$ cat src/rtl/special_reg_bank_if.sv
// User register-access bus of the special register bank: one write port,
// NRD packed read ports, and the rejected-write error pulse.
interface special_reg_bank_if #(
  parameter int DATA_W = 32,
  parameter int ADDR_W = 3,
  parameter int NRD    = 2
);
  logic                    usr_wr_en;
  logic [ADDR_W-1:0]       usr_wr_addr;
  logic [DATA_W-1:0]       usr_wr_data;
  logic [NRD*ADDR_W-1:0]   usr_rd_addr;
  logic [NRD*DATA_W-1:0]   usr_rd_data;
  logic                    wr_err;

  modport master (
    output usr_wr_en, usr_wr_addr, usr_wr_data, usr_rd_addr,
    input  usr_rd_data, wr_err
  );

  modport slave (
    input  usr_wr_en, usr_wr_addr, usr_wr_data, usr_rd_addr,
    output usr_rd_data, wr_err
  );
endinterface

$ cat src/rtl/special_reg_bank.sv
// Special-purpose register bank: ZR, spares, SP, LR, PC and CPSR with
// hardware PC advance, link capture, bounded push/pop and masked flag updates.
module special_reg_bank #(
  parameter int              DATA_W    = 32,
  parameter int              NREGS     = 8,
  parameter int              ADDR_W    = $clog2(NREGS),
  parameter int              NRD       = 2,
  parameter int              PC_STEP   = 4,
  parameter logic [DATA_W-1:0] SP_TOP    = DATA_W'('h1000),
  parameter logic [DATA_W-1:0] SP_BOTTOM = DATA_W'('h0800)
) (
  input  logic               clk,
  input  logic               reset,
  input  logic               pc_inc,
  input  logic               pc_wr,
  input  logic [DATA_W-1:0]  pc_wr_data,
  input  logic               lr_capture,
  input  logic [1:0]         sp_op,
  input  logic               flags_wr,
  input  logic [3:0]         flags_mask,
  input  logic [3:0]         flags_in,
  input  logic               fault_clr,
  special_reg_bank_if.slave  usr,
  output logic [DATA_W-1:0]  re_sp,
  output logic [DATA_W-1:0]  re_lr,
  output logic [DATA_W-1:0]  re_pc,
  output logic [DATA_W-1:0]  re_cpsr,
  output logic [1:0]         sp_fault
);

  localparam logic [ADDR_W-1:0] IDX_ZR   = ADDR_W'(0);
  localparam logic [ADDR_W-1:0] IDX_SP   = ADDR_W'(4);
  localparam logic [ADDR_W-1:0] IDX_LR   = ADDR_W'(5);
  localparam logic [ADDR_W-1:0] IDX_PC   = ADDR_W'(6);
  localparam logic [ADDR_W-1:0] IDX_CPSR = ADDR_W'(7);
  localparam logic [DATA_W-1:0] STEP_C   = DATA_W'(PC_STEP);
  localparam logic [DATA_W-1:0] WORD_C   = DATA_W'(DATA_W / 8);

  logic [DATA_W-1:0] regs_r     [NREGS];
  logic [DATA_W-1:0] regs_nxt_s [NREGS];
  logic              wr_err_r;
  logic              wr_err_nxt_s;
  logic [1:0]        fault_set_s;
  logic [1:0]        fault_nxt_s;
  logic              uw_s;
  logic [DATA_W-1:0] cpsr_s;
  logic [3:0]        fmask_s;

  // Next-state selection with per-register priority resolved in one edge
  always_comb begin
    regs_nxt_s   = regs_r;
    fault_set_s  = 2'b00;
    uw_s         = usr.usr_wr_en && (usr.usr_wr_addr != IDX_ZR);
    wr_err_nxt_s = usr.usr_wr_en && (usr.usr_wr_addr == IDX_ZR);

    if (uw_s) begin
      regs_nxt_s[usr.usr_wr_addr] = usr.usr_wr_data;
    end else begin
      regs_nxt_s[IDX_ZR] = {DATA_W{1'b0}};
    end

    if (pc_wr) begin
      regs_nxt_s[IDX_PC] = pc_wr_data;
    end else if (uw_s && (usr.usr_wr_addr == IDX_PC)) begin
      regs_nxt_s[IDX_PC] = usr.usr_wr_data;
    end else if (pc_inc) begin
      regs_nxt_s[IDX_PC] = regs_r[IDX_PC] + STEP_C;
    end else begin
      regs_nxt_s[IDX_PC] = regs_r[IDX_PC];
    end

    // Link capture always sees the pre-edge PC
    if (uw_s && (usr.usr_wr_addr == IDX_LR)) begin
      regs_nxt_s[IDX_LR] = usr.usr_wr_data;
    end else if (lr_capture) begin
      regs_nxt_s[IDX_LR] = regs_r[IDX_PC] + STEP_C;
    end else begin
      regs_nxt_s[IDX_LR] = regs_r[IDX_LR];
    end

    if (uw_s && (usr.usr_wr_addr == IDX_SP)) begin
      regs_nxt_s[IDX_SP] = usr.usr_wr_data;
    end else begin
      case (sp_op)
        2'b01: begin
          if (regs_r[IDX_SP] == SP_BOTTOM) begin
            regs_nxt_s[IDX_SP] = regs_r[IDX_SP];
            fault_set_s[0]     = 1'b1;
          end else begin
            regs_nxt_s[IDX_SP] = regs_r[IDX_SP] - WORD_C;
          end
        end
        2'b10: begin
          if (regs_r[IDX_SP] == SP_TOP) begin
            regs_nxt_s[IDX_SP] = regs_r[IDX_SP];
            fault_set_s[1]     = 1'b1;
          end else begin
            regs_nxt_s[IDX_SP] = regs_r[IDX_SP] + WORD_C;
          end
        end
        default: regs_nxt_s[IDX_SP] = regs_r[IDX_SP];
      endcase
    end

    // Flag update lands on top of whatever the user write produced
    cpsr_s  = (uw_s && (usr.usr_wr_addr == IDX_CPSR)) ? usr.usr_wr_data : regs_r[IDX_CPSR];
    fmask_s = flags_wr ? flags_mask : 4'b0000;
    cpsr_s[DATA_W-1 -: 4] = (cpsr_s[DATA_W-1 -: 4] & ~fmask_s) | (flags_in & fmask_s);
    regs_nxt_s[IDX_CPSR] = cpsr_s;

    fault_nxt_s = (fault_clr ? 2'b00 : sp_fault) | fault_set_s;
  end

  // Register state, fault flags and write-error pulse
  always_ff @(posedge clk or posedge reset) begin
    if (reset) begin
      for (int i = 0; i < NREGS; i++) begin
        regs_r[i] <= (i == int'(IDX_SP)) ? SP_TOP : {DATA_W{1'b0}};
      end
      sp_fault <= 2'b00;
      wr_err_r <= 1'b0;
    end else begin
      regs_r   <= regs_nxt_s;
      sp_fault <= fault_nxt_s;
      wr_err_r <= wr_err_nxt_s;
    end
  end

  for (genvar k = 0; k < NRD; k++) begin : g_rd
    assign usr.usr_rd_data[k*DATA_W +: DATA_W] = regs_r[usr.usr_rd_addr[k*ADDR_W +: ADDR_W]];
  end

  assign usr.wr_err = wr_err_r;
  assign re_sp      = regs_r[IDX_SP];
  assign re_lr      = regs_r[IDX_LR];
  assign re_pc      = regs_r[IDX_PC];
  assign re_cpsr    = regs_r[IDX_CPSR];

endmodule

$ cat src/flat_wrapper.sv
// flat-port wrapper written by rule: the top's interface ports become plain ports
module special_reg_bank_flat 
#(
  parameter int              DATA_W    = 32,
  parameter int              NREGS     = 8,
  parameter int              ADDR_W    = $clog2(NREGS),
  parameter int              NRD       = 2,
  parameter int              PC_STEP   = 4,
  parameter logic [DATA_W-1:0] SP_TOP    = DATA_W'('h1000),
  parameter logic [DATA_W-1:0] SP_BOTTOM = DATA_W'('h0800)
)
  (clk, reset, pc_inc, pc_wr, pc_wr_data, lr_capture, sp_op, flags_wr, flags_mask, flags_in, fault_clr, re_sp, re_lr, re_pc, re_cpsr, sp_fault, usr_usr_wr_en, usr_usr_wr_addr, usr_usr_wr_data, usr_usr_rd_addr, usr_usr_rd_data, usr_wr_err);
  special_reg_bank_if #(.DATA_W(DATA_W), .ADDR_W(ADDR_W), .NRD(NRD)) usr_i ();
  input  logic clk;
  input  logic reset;
  input  logic pc_inc;
  input  logic pc_wr;
  input  logic [DATA_W-1:0] pc_wr_data;
  input  logic lr_capture;
  input  logic [1:0] sp_op;
  input  logic flags_wr;
  input  logic [3:0] flags_mask;
  input  logic [3:0] flags_in;
  input  logic fault_clr;
  output logic [DATA_W-1:0] re_sp;
  output logic [DATA_W-1:0] re_lr;
  output logic [DATA_W-1:0] re_pc;
  output logic [DATA_W-1:0] re_cpsr;
  output logic [1:0] sp_fault;
  input wire logic [$bits(usr_i.usr_wr_en)-1:0] usr_usr_wr_en;
  input wire logic [$bits(usr_i.usr_wr_addr)-1:0] usr_usr_wr_addr;
  input wire logic [$bits(usr_i.usr_wr_data)-1:0] usr_usr_wr_data;
  input wire logic [$bits(usr_i.usr_rd_addr)-1:0] usr_usr_rd_addr;
  output wire logic [$bits(usr_i.usr_rd_data)-1:0] usr_usr_rd_data;
  output wire logic [$bits(usr_i.wr_err)-1:0] usr_wr_err;
  assign usr_i.usr_wr_en = usr_usr_wr_en;
  assign usr_i.usr_wr_addr = usr_usr_wr_addr;
  assign usr_i.usr_wr_data = usr_usr_wr_data;
  assign usr_i.usr_rd_addr = usr_usr_rd_addr;
  assign usr_usr_rd_data = usr_i.usr_rd_data;
  assign usr_wr_err = usr_i.wr_err;
  special_reg_bank #(.DATA_W(DATA_W), .NREGS(NREGS), .ADDR_W(ADDR_W), .NRD(NRD), .PC_STEP(PC_STEP), .SP_TOP(SP_TOP), .SP_BOTTOM(SP_BOTTOM)) u_core (.clk(clk), .reset(reset), .pc_inc(pc_inc), .pc_wr(pc_wr), .pc_wr_data(pc_wr_data), .lr_capture(lr_capture), .sp_op(sp_op), .flags_wr(flags_wr), .flags_mask(flags_mask), .flags_in(flags_in), .fault_clr(fault_clr), .usr(usr_i), .re_sp(re_sp), .re_lr(re_lr), .re_pc(re_pc), .re_cpsr(re_cpsr), .sp_fault(sp_fault));
endmodule
$ cat config.mk
export PLATFORM = ihp-sg13g2
export DESIGN_NAME = special_reg_bank_flat
export DESIGN_NICKNAME = d
export VERILOG_FILES = /design/src/rtl/special_reg_bank_if.sv /design/src/rtl/special_reg_bank.sv /design/src/flat_wrapper.sv
export SDC_FILE = /design/constraint.sdc
export NUM_CORES = 1
export LEC_CHECK = 0
export BUFFER_PORTS_ARGS = -buffer_cell sg13g2_buf_4
export CORE_MARGIN = 17
export CORE_UTILIZATION = 35
export DETAILED_ROUTE_END_ITERATION = 8
export HOLD_SLACK_MARGIN = 0.05
export MAX_ROUTING_LAYER = Metal4
export SETUP_SLACK_MARGIN = 0.3
export SYNTH_ARGS = -nofsm -noshare
export SYNTH_HDL_FRONTEND = slang
export SYNTH_SLANG_ARGS = --single-unit
$ cat constraint.sdc
create_clock -name clk -period 4.1 [get_ports clk]
set_input_delay 0.205 -clock clk [delete_from_list [all_inputs] [get_ports clk]]
set_output_delay 0.205 -clock clk [all_outputs]
set_load 0.05 [all_outputs]
; Yosys cells after proc, flatten, opt, wreduce, memory -nomap -nowiden
; Index checks and enable logic that the tools add are counted.
[totals]
reg_bits = 259
in_bits = 91
output_inout_bits = 195
wordCells = 76
[classes]
addsub = 3
n_mux = 27
magnitude_cmp = 4
n_reduce_logical = 13
eq_ne = 10
bitwise_logic = 8
[op_table]
columns = cell, n
row1 = $mux 32, 15
row2 = $bwmux 256, 1
row3 = $bmux 32 s3, 2
row4 = $demux 32 s3, 1
row5 = $add 32x3->32 const B, 2
row6 = $pmux 32 s2, 1
row7 = $eq 32x12->1 const B, 1
row8 = $eq 32x13->1 const B, 1
row9 = $sub 32x3->32 const B, 1
row10 = $eq 3x3->1 const B, 4
row11 = $ge 4x4->1 const B, 3
row12 = $not 3->4, 3
row13 = $reduce_bool 3->1, 3
row14 = $and 4x4->4, 2
row15 = $logic_and 1x1->1, 7
row16 = $ne 3x2->1 const B, 2
row17 = $lt 4x1->1 const B, 1
row18 = $mux 1, 4
row19 = $mux 2, 2
row20 = $mux 4, 1
row21 = $not 4->4, 1
row22 = $or 4x4->4, 1
row23 = $logic_not 3->1, 1
row24 = $reduce_and 3->1, 1
row25 = other kinds (4), 4

; Logic depth before layout (Yosys ltp)
; Gate-level depths: netlist of run 1.
[depth]
word_depth = 7
mapped_depth = 13
depth_no_buf = 7

; Worst setup path after synthesis of run 1
; No wires, ideal clock.
[synth_timing]
path_type = input port to output port
from = in usr_usr_rd_addr[0]
to = out usr_usr_rd_data[12]
required_ns = 3.895
path_stages = 6
t_arrival_ns = 1.423
slack_ns = 2.472
path_cell_list = buf_1 -> buf_1 -> buf_1 -> mux4_1 -> inv_1 -> a21oi_1
[synth_via]
elab_chain_len = 4
[synth_lines]
columns = item, line_no
row1 = "start, declared", flat_wrapper.sv:33  ; input wire logic [$bits(usr_i.usr_rd_addr)-1:0] usr_usr_rd_addr;
row2 = $not 3->4 (not written as such), special_reg_bank.sv:130  ; assign usr.usr_rd_data[k*DATA_W +: DATA_W] = regs_r[usr.usr_rd_addr[k*ADDR_W +: ADDR_W]];
row3 = $bmux 32 s3, special_reg_bank.sv:130
row4 = $mux 32 (not written as such) (2 in series), special_reg_bank.sv:130
row5 = "end, declared", flat_wrapper.sv:34  ; output wire logic [$bits(usr_i.usr_rd_data)-1:0] usr_usr_rd_data;
; Every way passes these cells. The select of a mux whose other input is x is not followed.

; Worst setup path in the final report of run 1
[layout_timing]
from = in usr_usr_rd_addr[0]
to = out usr_usr_rd_data[29]
; The elaborated chain is that of the path after synthesis.

==> results of run 1 <==
kinds of logic (layout without fill, tap and decap cells):
| group | after synthesis | in the layout | synth area share |
|---|---|---|---|
| mux | 240 | 240 | 0.193 |
| simple gates | 417 | 417 | 0.128 |
| xor+xnor | 40 | 40 | 0.0199 |
| flops | 227 | 227 | 0.381 |
| compound gates | 419 | 419 | 0.149 |
| buf+inv | 478 | 640 | 0.130 |
state kept, by name, summed over array words and instances (netlist names):
name and flops:
u_core.re_cpsr 32, u_core.re_pc 32, u_core.re_sp 32, u_core.regs_r 96, u_core.usr.wr_err 1, u_core.re_lr 32
u_core.sp_fault 2
final cells by class:
cell class	count	share of cell area
clock buffers	42	0.0568
flip-flops and latches	227	0.331
repair buffers	496	0.169
inverters	102	0.0166
multi-input cells	1116	0.426
path summary, 6_finish.rpt:
check,from,endpoint,slack (ps),depth (start not counted)
min in group asynchronous,reset,u_core.re_pc[2],230,2
max in group asynchronous,reset,u_core.re_sp[16],2780,6
setup reg to reg,u_core.re_sp[24],u_core.re_sp[3],1900,9
setup / recovery,usr_usr_rd_addr[0],usr_usr_rd_data[29],1720,10
hold / removal,usr_usr_wr_addr[1],u_core.usr.wr_err,100,2
hold reg to reg,u_core.regs_r[133],u_core.regs_r[133],330,1
stage by stage:
stage               total power [W]  hold WS (ps)  worst slack [ps]  area (um2)
global placement            0.00622           319              1820       31700
global route                0.00875          58.5              1610       33600
CTS                         0.00847          66.8              1750       33600
floorplan                   0.00549           280              1740       29200
finish                      0.00849           102              1720       33600
detailed placement          0.00626           322              1760       31700
routing by layer:
layer / track usage / vias up
Metal5: - / -
Metal4: 0.00826 / 0
Metal3: 0.178 / 719
Metal2: 0.245 / 7002
Metal1: - / 6851
power by group through the flow:
stage / registers [W] / clock network [W] / logic, W
after floorplan: 0.00372 / 0 / 0.00177
after global placement: 0.00391 / 0 / 0.00231
after global routing: 0.00397 / 0.00229 / 0.00249
after CTS: 0.00391 / 0.00221 / 0.00234
final: 0.00392 / 0.00222 / 0.00235
after detailed placement: 0.00393 / 0 / 0.00233
synthesized netlist by cell type:
| library cell | number | area (um2) |
|---|---|---|
| a21o_1 | 14 | 178 |
| a21oi_1 | 142 | 1290 |
| a21oi_2 | 4 | 58.1 |
| a221oi_1 | 75 | 1090 |
| a22oi_1 | 33 | 358 |
| and2_1 | 19 | 172 |
| and2_2 | 1 | 10.9 |
| and3_1 | 15 | 191 |
| and4_1 | 7 | 102 |
| buf_1 | 303 | 2200 |
| buf_16 | 4 | 181 |
| buf_2 | 38 | 345 |
| buf_4 | 24 | 348 |
| buf_8 | 7 | 165 |
| dfrbpq_1 | 227 | 11100 |
| inv_1 | 102 | 555 |
| mux2_1 | 176 | 3190 |
| mux4_1 | 64 | 2440 |
| nand2_1 | 134 | 973 |
| nand2_2 | 1 | 10.9 |
| nand2b_1 | 15 | 136 |
| nand3_1 | 52 | 472 |
| nand3b_1 | 10 | 127 |
| nand4_1 | 18 | 196 |
| nor2_1 | 52 | 377 |
| nor2_2 | 2 | 21.8 |
| nor2b_1 | 15 | 136 |
| nor3_1 | 33 | 299 |
| nor3_2 | 4 | 65.3 |
| nor4_1 | 17 | 185 |
| nor4_2 | 4 | 87.1 |
| o21ai_1 | 151 | 1370 |
| or2_1 | 12 | 109 |
| or3_1 | 2 | 25.4 |
| or4_1 | 4 | 58.1 |
| xnor2_1 | 22 | 319 |
| xor2_1 | 18 | 261 |
==> impl_results.md, run 1 <==
* DR DRC count at 0
* Vias in the first global route at roughly 14k
* I/O Buffers at around 290
* Tap Cells at 0
* Die width at ~320 um
* Global route overflow at 0
* Post-Synthesis Cells at 1821
* WL Metal2 at roughly 41000 um
* Multi-input gate area at 14300 um2
* Storage element area at approximately 11000 um2
* Post-cts resize count at 0
* Clock Pin Slew Worst Setup and Hold Paths at approximately 30 ps
* Max Slew Vio Count at 0
* Avg Vias per Cell at ~7.3
* Sequential-to-total area share from yosys stat at 0.381
* Crit-path max FO at 8
* Relative slew slack at 0.645
* Synthesized flop and latch total at about 230
* Worst hold path class: in -> reg
* Setup bufs post-CTS at 0
* Commonest non-fill, non-tap cell in the layout: buf_4
* Hpwl dp at about 70000 um
* CP bufs+invs at 7
* Post-cts hold buffer count at 0
* GRT Total Usage at 0.146
* DR top layer: Metal4
* Syn-to-layout area delta at 14.9%
* Number of routed nets with antenna violations at 0
* Clock buffer depth at 3
* Die Y at 323 um
* CP most frequent cell: buf_1
* RSZ-0062 raised after global routing: false
* Switching power share of the total at 0.300
* Endpoints failing setup at 0
* Metal3 routed WL at between 40000 and 50000 um
* Syn Std Cell Area at around 29000 um2
* CP max stage delay at about 370 ps
* Clock latency on the worst-skew pair at between 200 and 300 ps
* Clk pwr share at 0.262
* Yosys warns at 1
* CP top delay family: buffers and inverters
* Max stage delay cell, worst path: buf_1
* Mean routed wirelength per cell at 43.9 um
* Post-route insts no fill at a little under 2k
* Via count at about 15k
* Crit path cell chain: buf_4, buf_2, buf_2, buf_1, buf_1, buf_1, mux2_1, a221oi_1, a21oi_1, buf_4
* Syn nets at between 1.5k and 2k
* Nets@finish at slightly above 2k
* Die area at between 100000 and 150000 um2
* Final period util at 0.581
* Pwr/cell area at 253 nW/um2
* Global-route wire length before repair at around 120000 um
* Fraction of layout cells with a size suffix above 1 at 0.175
* FILL cells at just under 5k
* Yosys cell types at 37
* Clk sink count at ~230
* Initial core utilization at 0.357
* Core ar. at 81800 um2
* Pin count of the biggest net entering global routing at 9
* CTS Buf Count at 38
* Critical Path Sink Type: output port
* Gate power share at 0.276
* Routability cong. at a little under 0.7
* Placed instance count at ~1.9k
* Tmin final at 2380 ps
* Final Hold Viols at 0
* Crit start category: input port
* Sw power at approximately 0.0025 W
* Outcome: finished clean
* Standard-cell rows at 75
* I/O pin cnt at approximately 290
* Most frequent cells in the layout: buf_4, dfrbpq_1, buf_1
* Peak VDD IR at between 5000 and 6000 uV
* Fin Clk Skew at between 4 and 5 ps
* 1st-iter DRT viols at roughly 1.3k
* Cell Int Power at around 0.0059 W
* WS Path Type: in -> out
* Root buffer cell: buf_16
* Final core occ at 0.410
* Max_cap viols at 0
* Max frequency at around 420 MHz
* Reg power frac at 0.462
* Drt total wl at 87100 um
* Slew @ Worst Pin at 891 ps
* Arr. time, crit path at ~2200 ps
* Initial antenna violation count at 0
* Metal4 routed WL at 5690 um
* Pins over their fanout limit at 0
* TNS Setup at 0 ps
* ANT cells at 0
* Data required time of the critical path at a little under 4000 ps
* Average cell area after synthesis at between 15 and 20 um2
* TritonCTS clock tree: built
* Pleak at ~3300 nW
* Pre-Repair DR Iteration Count at 5
* H-tree Lvls at 3
Note: power is estimated with default switching activity, not from simulation.
==> inputs of run 2 (changes only) <==
==> constraint.sdc (replaced) <==
create_clock -name clk -period 2.01 [get_ports clk]
set_input_delay 0.1005 -clock clk [delete_from_list [all_inputs] [get_ports clk]]
set_output_delay 0.1005 -clock clk [all_outputs]
set_load 0.05 [all_outputs]
==> run 2 against run 1 <==
Via count up 4.6%. Largest power group unchanged. Highest routed layer unchanged. Sequential power grew 100%. Critical path depth decreased by 2. Largest cell class unchanged.
==> impl_results.md, run 2 (synthesis gave the netlist of run 1 again) <==
* Outcome: finished clean
* CP bufs+invs at 1
* Root buffer cell: buf_16
* Pwr/cell area at 497 nW/um2
* Nets@finish at 2195
* Clock latency on the worst-skew pair at between 200 and 300 ps
* Via count at ~15k
* FILL cells at 4858
* Global route overflow at 0
* Die Y at between 300 and 400 um
* Tap Cells at 0
* Core ar. at ~80000 um2
* Tmin final at between 1500 and 2000 ps
* Worst hold path class: in -> async
* Drt total wl at approximately 90000 um
* Vias in the first global route at 15.0k
* Pleak at between 3000 and 4000 nW
* Pre-Repair DR Iteration Count at 5
* Arr. time, crit path at 1800 ps
* CP max stage delay at 240 ps
* H-tree Lvls at 3
* Slew @ Worst Pin at approximately 550 ps
* Final Hold Viols at 0
* Data required time of the critical path at between 2000 and 2500 ps
* CTS Buf Count at 38
* Die width at between 300 and 400 um
* Max frequency at between 500 and 600 MHz
* Max_cap viols at 0
* Peak VDD IR at around 15000 uV
* CP top delay family: simple AND/OR/NAND/NOR gates
* Routability cong. at 0.779
* Clock buffer depth at 3
* Fraction of layout cells with a size suffix above 1 at 0.197
* Clk sink count at 227
* Layout Cell Area excl Fill at 35200 um2
* RSZ-0062 raised after global routing: true
* Max Slew Vio Count at 0
* Most frequent cells in the layout: buf_4, buf_1, dfrbpq_1
* TritonCTS clock tree: built
* Most flops, register: u_core.regs_r
* Standard-cell rows at 75
* Max stage delay cell, worst path: and4_2
* Mean routed wirelength per cell at between 40 and 50 um
* GRT Total Usage at 0.151
* DR DRC count at 0
* Global-route wire length before repair at between 100000 and 150000 um
* Endpoints failing setup at 0
* WS Path Type: reg -> reg
* 1st-iter DRT viols at roughly 1.4k
* Fin Hold WS at about 77 ps
* Pin count of the biggest net entering global routing at 9
* Crit path cell chain: and4_2, nand4_1, buf_2, nor4_2, and2_2, nand3_1, xor2_1, a221oi_1
* Initial core utilization at 0.357
* ANT cells at 0
* Relative slew slack at 0.782
* I/O pin cnt at between 200 and 300
* Die area at about 100000 um2
* Final period util at 0.834
* Max FFs per register at 96
* Hpwl dp at 73900 um
* Initial antenna violation count at 0
* Clock Pin Slew Worst Setup and Hold Paths at 20 ps
* Crit-path max FO at 6
* Syn-to-layout area delta at 20.6%
* Dpl cell area at approximately 32000 um2
* Pins over their fanout limit at 0
* Commonest non-fill, non-tap cell in the layout: buf_4
* Crit start category: flop
* I/O Buffers at between 200 and 300
* Avg Vias per Cell at 7.24
* Fin Clk Skew at about 9.5 ps
* TNS Setup at 0 ps
* Number of routed nets with antenna violations at 0
* Critical Path Sink Type: flop
-- run 2: changes by cell type in the layout (fill, tap and decap cells not counted), sizes merged --
| cell | change |
|---|---|
| dlygate4sd3 | +60 |
| buf | +63 |
-- run 2: report_power, final --
| part | internal, W | switching, W | total (W) |
|---|---|---|---|
| logic | 0.00199 | 0.00304 | 0.00503 |
| registers | 0.00723 | 0.000737 | 0.00797 |
| clock network | 0.00304 | 0.00149 | 0.00453 |
| total | 0.0123 | 0.00526 | 0.0175 |
-- run 2: area by class of cell --
class                      instances  area, um2  share of cell area
inverter                         102        564              0.0160
sequential                       227      11100               0.316
timing repair buffer             619       7220               0.205
multi-input combinational       1116      14400               0.409
clock buffer                      42       1910              0.0541
-- run 2: final timing paths --
check,startpoint,end,slack (ps),cells past startpoint
setup / recovery,u_core.re_pc[5],u_core.re_pc[30],330,8
hold reg to reg,u_core.regs_r[128],u_core.regs_r[128],330,1
hold / removal,reset,u_core.re_pc[2],80,2
min in group clk,usr_usr_wr_data[12],u_core.re_cpsr[12],80,2
setup reg to reg,u_core.re_pc[5],u_core.re_pc[30],330,8
max in group asynchronous,reset,u_core.regs_r[222],1190,5
-- run 2: worst reg2reg max path: stages, from the launching register on --
cell and delay (ps):
dfrbpq_2 220, and4_2 240, nand4_1 140, buf_2 150, nor4_2 230, and2_2 180
nand3_1 100, xor2_1 120, a221oi_1 150
-- run 2: routing by layer --
metal   vias to the layer above  wire length, um  track usage
Metal5                        -                0            -
Metal4                        0             7290       0.0140
Metal3                      838            41500        0.180
Metal2                     7300            41400        0.253
Metal1                     7108                -            -
-- run 2: through the flow --
stage	std cells	power [W]	setup slack, ps	util
global placement	1982	0.0127	199	0.392
floorplan	1821	0.0112	447	-
CTS	2091	0.0174	300	0.428
global route	2106	0.0181	267	0.431
detailed placement	1982	0.0128	162	0.392
finish	2106	0.0175	333	0.431
-- run 2: what timing repair did --
action                                  in CTS  in global routing
hold buffers                                58                  2
pin swaps                                    8                 16
setup buffers                                9                 13
resized for setup                            6                 36
endpoints found under the hold margin       91                  2
endpoints found under the setup margin      38                 38
==> inputs of run 3 (changes only) <==
==> constraint.sdc (replaced) <==
create_clock -name clk -period 1.5 [get_ports clk]
set_input_delay 0.075 -clock clk [delete_from_list [all_inputs] [get_ports clk]]
set_output_delay 0.075 -clock clk [all_outputs]
set_load 0.05 [all_outputs]
==> run 3 against run 2 <==
The flow now finishes with violations (negative setup slack). Via count is 7.5% higher. Worst hold slack gained 3.9 ps. Clock skew up 0.65 ps. Core utilization rose by 5.6 points. Sequential power rose by 33%. Combinational power grew 72%. Fmax rose by 0.16%. Clock power grew 35%. Sequential share of layout area shrank 3.5 points. Critical path type unchanged.
==> impl_results.md, run 3 (synthesis gave the netlist of run 1 again) <==
* Outcome: finished with violations
* Failing checks: negative setup slack
* Clk sink count at 227
* Data required time of the critical path at roughly 1600 ps
* Global-route wire length before repair at ~130000 um
* Max Slew Vio Count at 0
* Worst r2r dst: u_core.re_sp[10]
* Clock Pin Slew Worst Setup and Hold Paths at ~30 ps
* Max FFs per register at 96
* CTS Buf Count at 38
* Clock buffer depth at 3
* GRT Total Usage at 0.157
* Routability cong. at 0.660
* Die width at 323 um
* WL Metal2 at ~44000 um
* Final core occ at 0.487
* Arr. time, crit path at about 1800 ps
* PnR worst setup slack at -174 ps
* Most flops, register: u_core.regs_r
* Number of routed nets with antenna violations at 0
* Fraction of layout cells with a size suffix above 1 at 0.294
* Relative slew slack at 0.836
* Layout Cell Area excl Fill at around 40000 um2
* Tap Cells at 0
* Critical R2R Launch: u_core.re_sp[7]
* I/O pin cnt at approximately 290
* Mean routed wirelength per cell at between 40 and 50 um
* Root buffer cell: buf_16
* Metal3 routed WL at ~42000 um
* Metal4 routed WL at approximately 8300 um
* RSZ-0062 raised after global routing: true
* Final Hold Viols at 0
* Reg-to-reg slack, setup at -170 ps
* Critical Path Sink Type: flop
* Commonest non-fill, non-tap cell in the layout: buf_1
* Crit-path max FO at 8
* Slew @ Worst Pin at between 400 and 500 ps
* Peak VDD IR at 30100 uV
* WS Path Type: reg -> reg
* Final period util at 1.12
* Hpwl dp at 75000 um
* Hold path cells at 3
* Worst hold path class: in -> reg
* Endpoints failing setup at 42
* Syn-to-layout area delta at 36.2%
* Drt total wl at between 90000 and 100000 um
* FILL cells at between 4k and 5k
* ANT cells at 0
* Register-to-Register Path Depth at 9
* Standard-cell rows at between 70 and 80
* Crit start category: flop
* Max frequency at between 500 and 600 MHz
* 1st-iter DRT viols at approximately 1.6k
* Tmin final at around 1700 ps
* Core ar. at slightly above 80000 um2
* Pwr/cell area at approximately 640 nW/um2
* H-tree Lvls at 3
* Worst Min Path Start: flags_wr
* Worst hold path endpoint: u_core.re_cpsr[28]
* Pin count of the biggest net entering global routing at 9
* Die area at 104000 um2
* Dpl cell area at roughly 33000 um2
* Post-route insts no fill at between 2k and 2.5k
* Avg Vias per Cell at just over 7
* Pins over their fanout limit at 0
* DR DRC count at 0
* Nets@finish at around 2.4k
* Max_cap viols at 0
* Initial antenna violation count at 0
* Via count at between 15k and 20k
* Fin Clk Skew at between 10 and 15 ps
* Placed instance count at about 2.1k
* Clock latency on the worst-skew pair at approximately 270 ps
* I/O Buffers at ~290
* Pleak at between 3000 and 4000 nW
* Initial core utilization at 0.357
* TritonCTS clock tree: built
* Pre-Repair DR Iteration Count at 5
* Die Y at 323 um
* Most frequent cells in the layout: buf_1, buf_4, dfrbpq_1
* Global route overflow at 0
* Vias in the first global route at ~16k
* DR top layer: Metal4
## run 3: cell count changes in the layout (fill, tap and decap cells not counted), sizes merged
| cell | before | now |
|---|---|---|
| dlygate4sd3 | 60 | 79 |
| buf | 601 | 785 |
## run 3: what timing repair did
action / CTS / global route
pin swaps: 76 / 93
hold buffers: 80 / 0
resized for setup: 334 / 127
setup endpoints to repair: 139 / 145
setup buffers: 40 / 36
hold endpoints to repair: 204 / 0
## run 3: metal layers
metal / vias up / track usage
Metal2: 7775 / 0.275
Metal3: 1082 / 0.181
Metal4: 0 / 0.00957
Metal5: - / -
Metal1: 7534 / -
## run 3: area by class of cell
cell class	instances	area (um2)	area share
clock buffer	42	1910	0.0479
inverter	102	738	0.0186
sequential	227	11200	0.281
timing repair buffer	822	11200	0.281
multi-input combinational	1116	14800	0.371
## run 3: how the worst max path moves through the flow
stage                startpoint          endpoint  slack [ps]  depth (start not counted)
2_1_floorplan  u_core.re_sp[24]  u_core.re_sp[23]           2                         12
3_3_place_gp    u_core.re_sp[8]  u_core.re_sp[10]        -190                          8
3_5_place_dp    u_core.re_sp[8]  u_core.re_sp[15]        -260                          8
4_1_cts         u_core.re_sp[8]  u_core.re_sp[31]        -120                          9
5_1_grt         u_core.re_sp[7]  u_core.re_sp[28]        -270                         11
6_report        u_core.re_sp[7]  u_core.re_sp[10]        -170                          9
## run 3: critical path: stages, from the launching register on
cell	delay [ps]
dfrbpq_2	180
or4_1	230
nor3_2	170
nand4_1	120
buf_2	120
o21ai_1	190
and2_2	260
buf_8	130
o21ai_1	80
o21ai_1	60
## run 3: through the flow
| stage | setup TNS [ps] | setup slack [ps] | total power, W | hold slack, ps |
|---|---|---|---|---|
| CTS | -2180 | -123 | 0.0248 | 51.2 |
| finish | -3820 | -174 | 0.0254 | 80.8 |
| global route | -8470 | -266 | 0.0261 | 67.0 |
| detailed placement | -5840 | -256 | 0.0174 | 249 |
| global placement | -3550 | -192 | 0.0173 | 247 |
| floorplan | 0 | 2.36 | 0.0150 | 174 |
## run 3: power by group
group / switching, W / internal, W / total, W
logic: 0.00467 / 0.00399 / 0.00866
registers: 0.000853 / 0.00974 / 0.0106
clock network: 0.00204 / 0.00407 / 0.00611
total: 0.00756 / 0.0178 / 0.0254
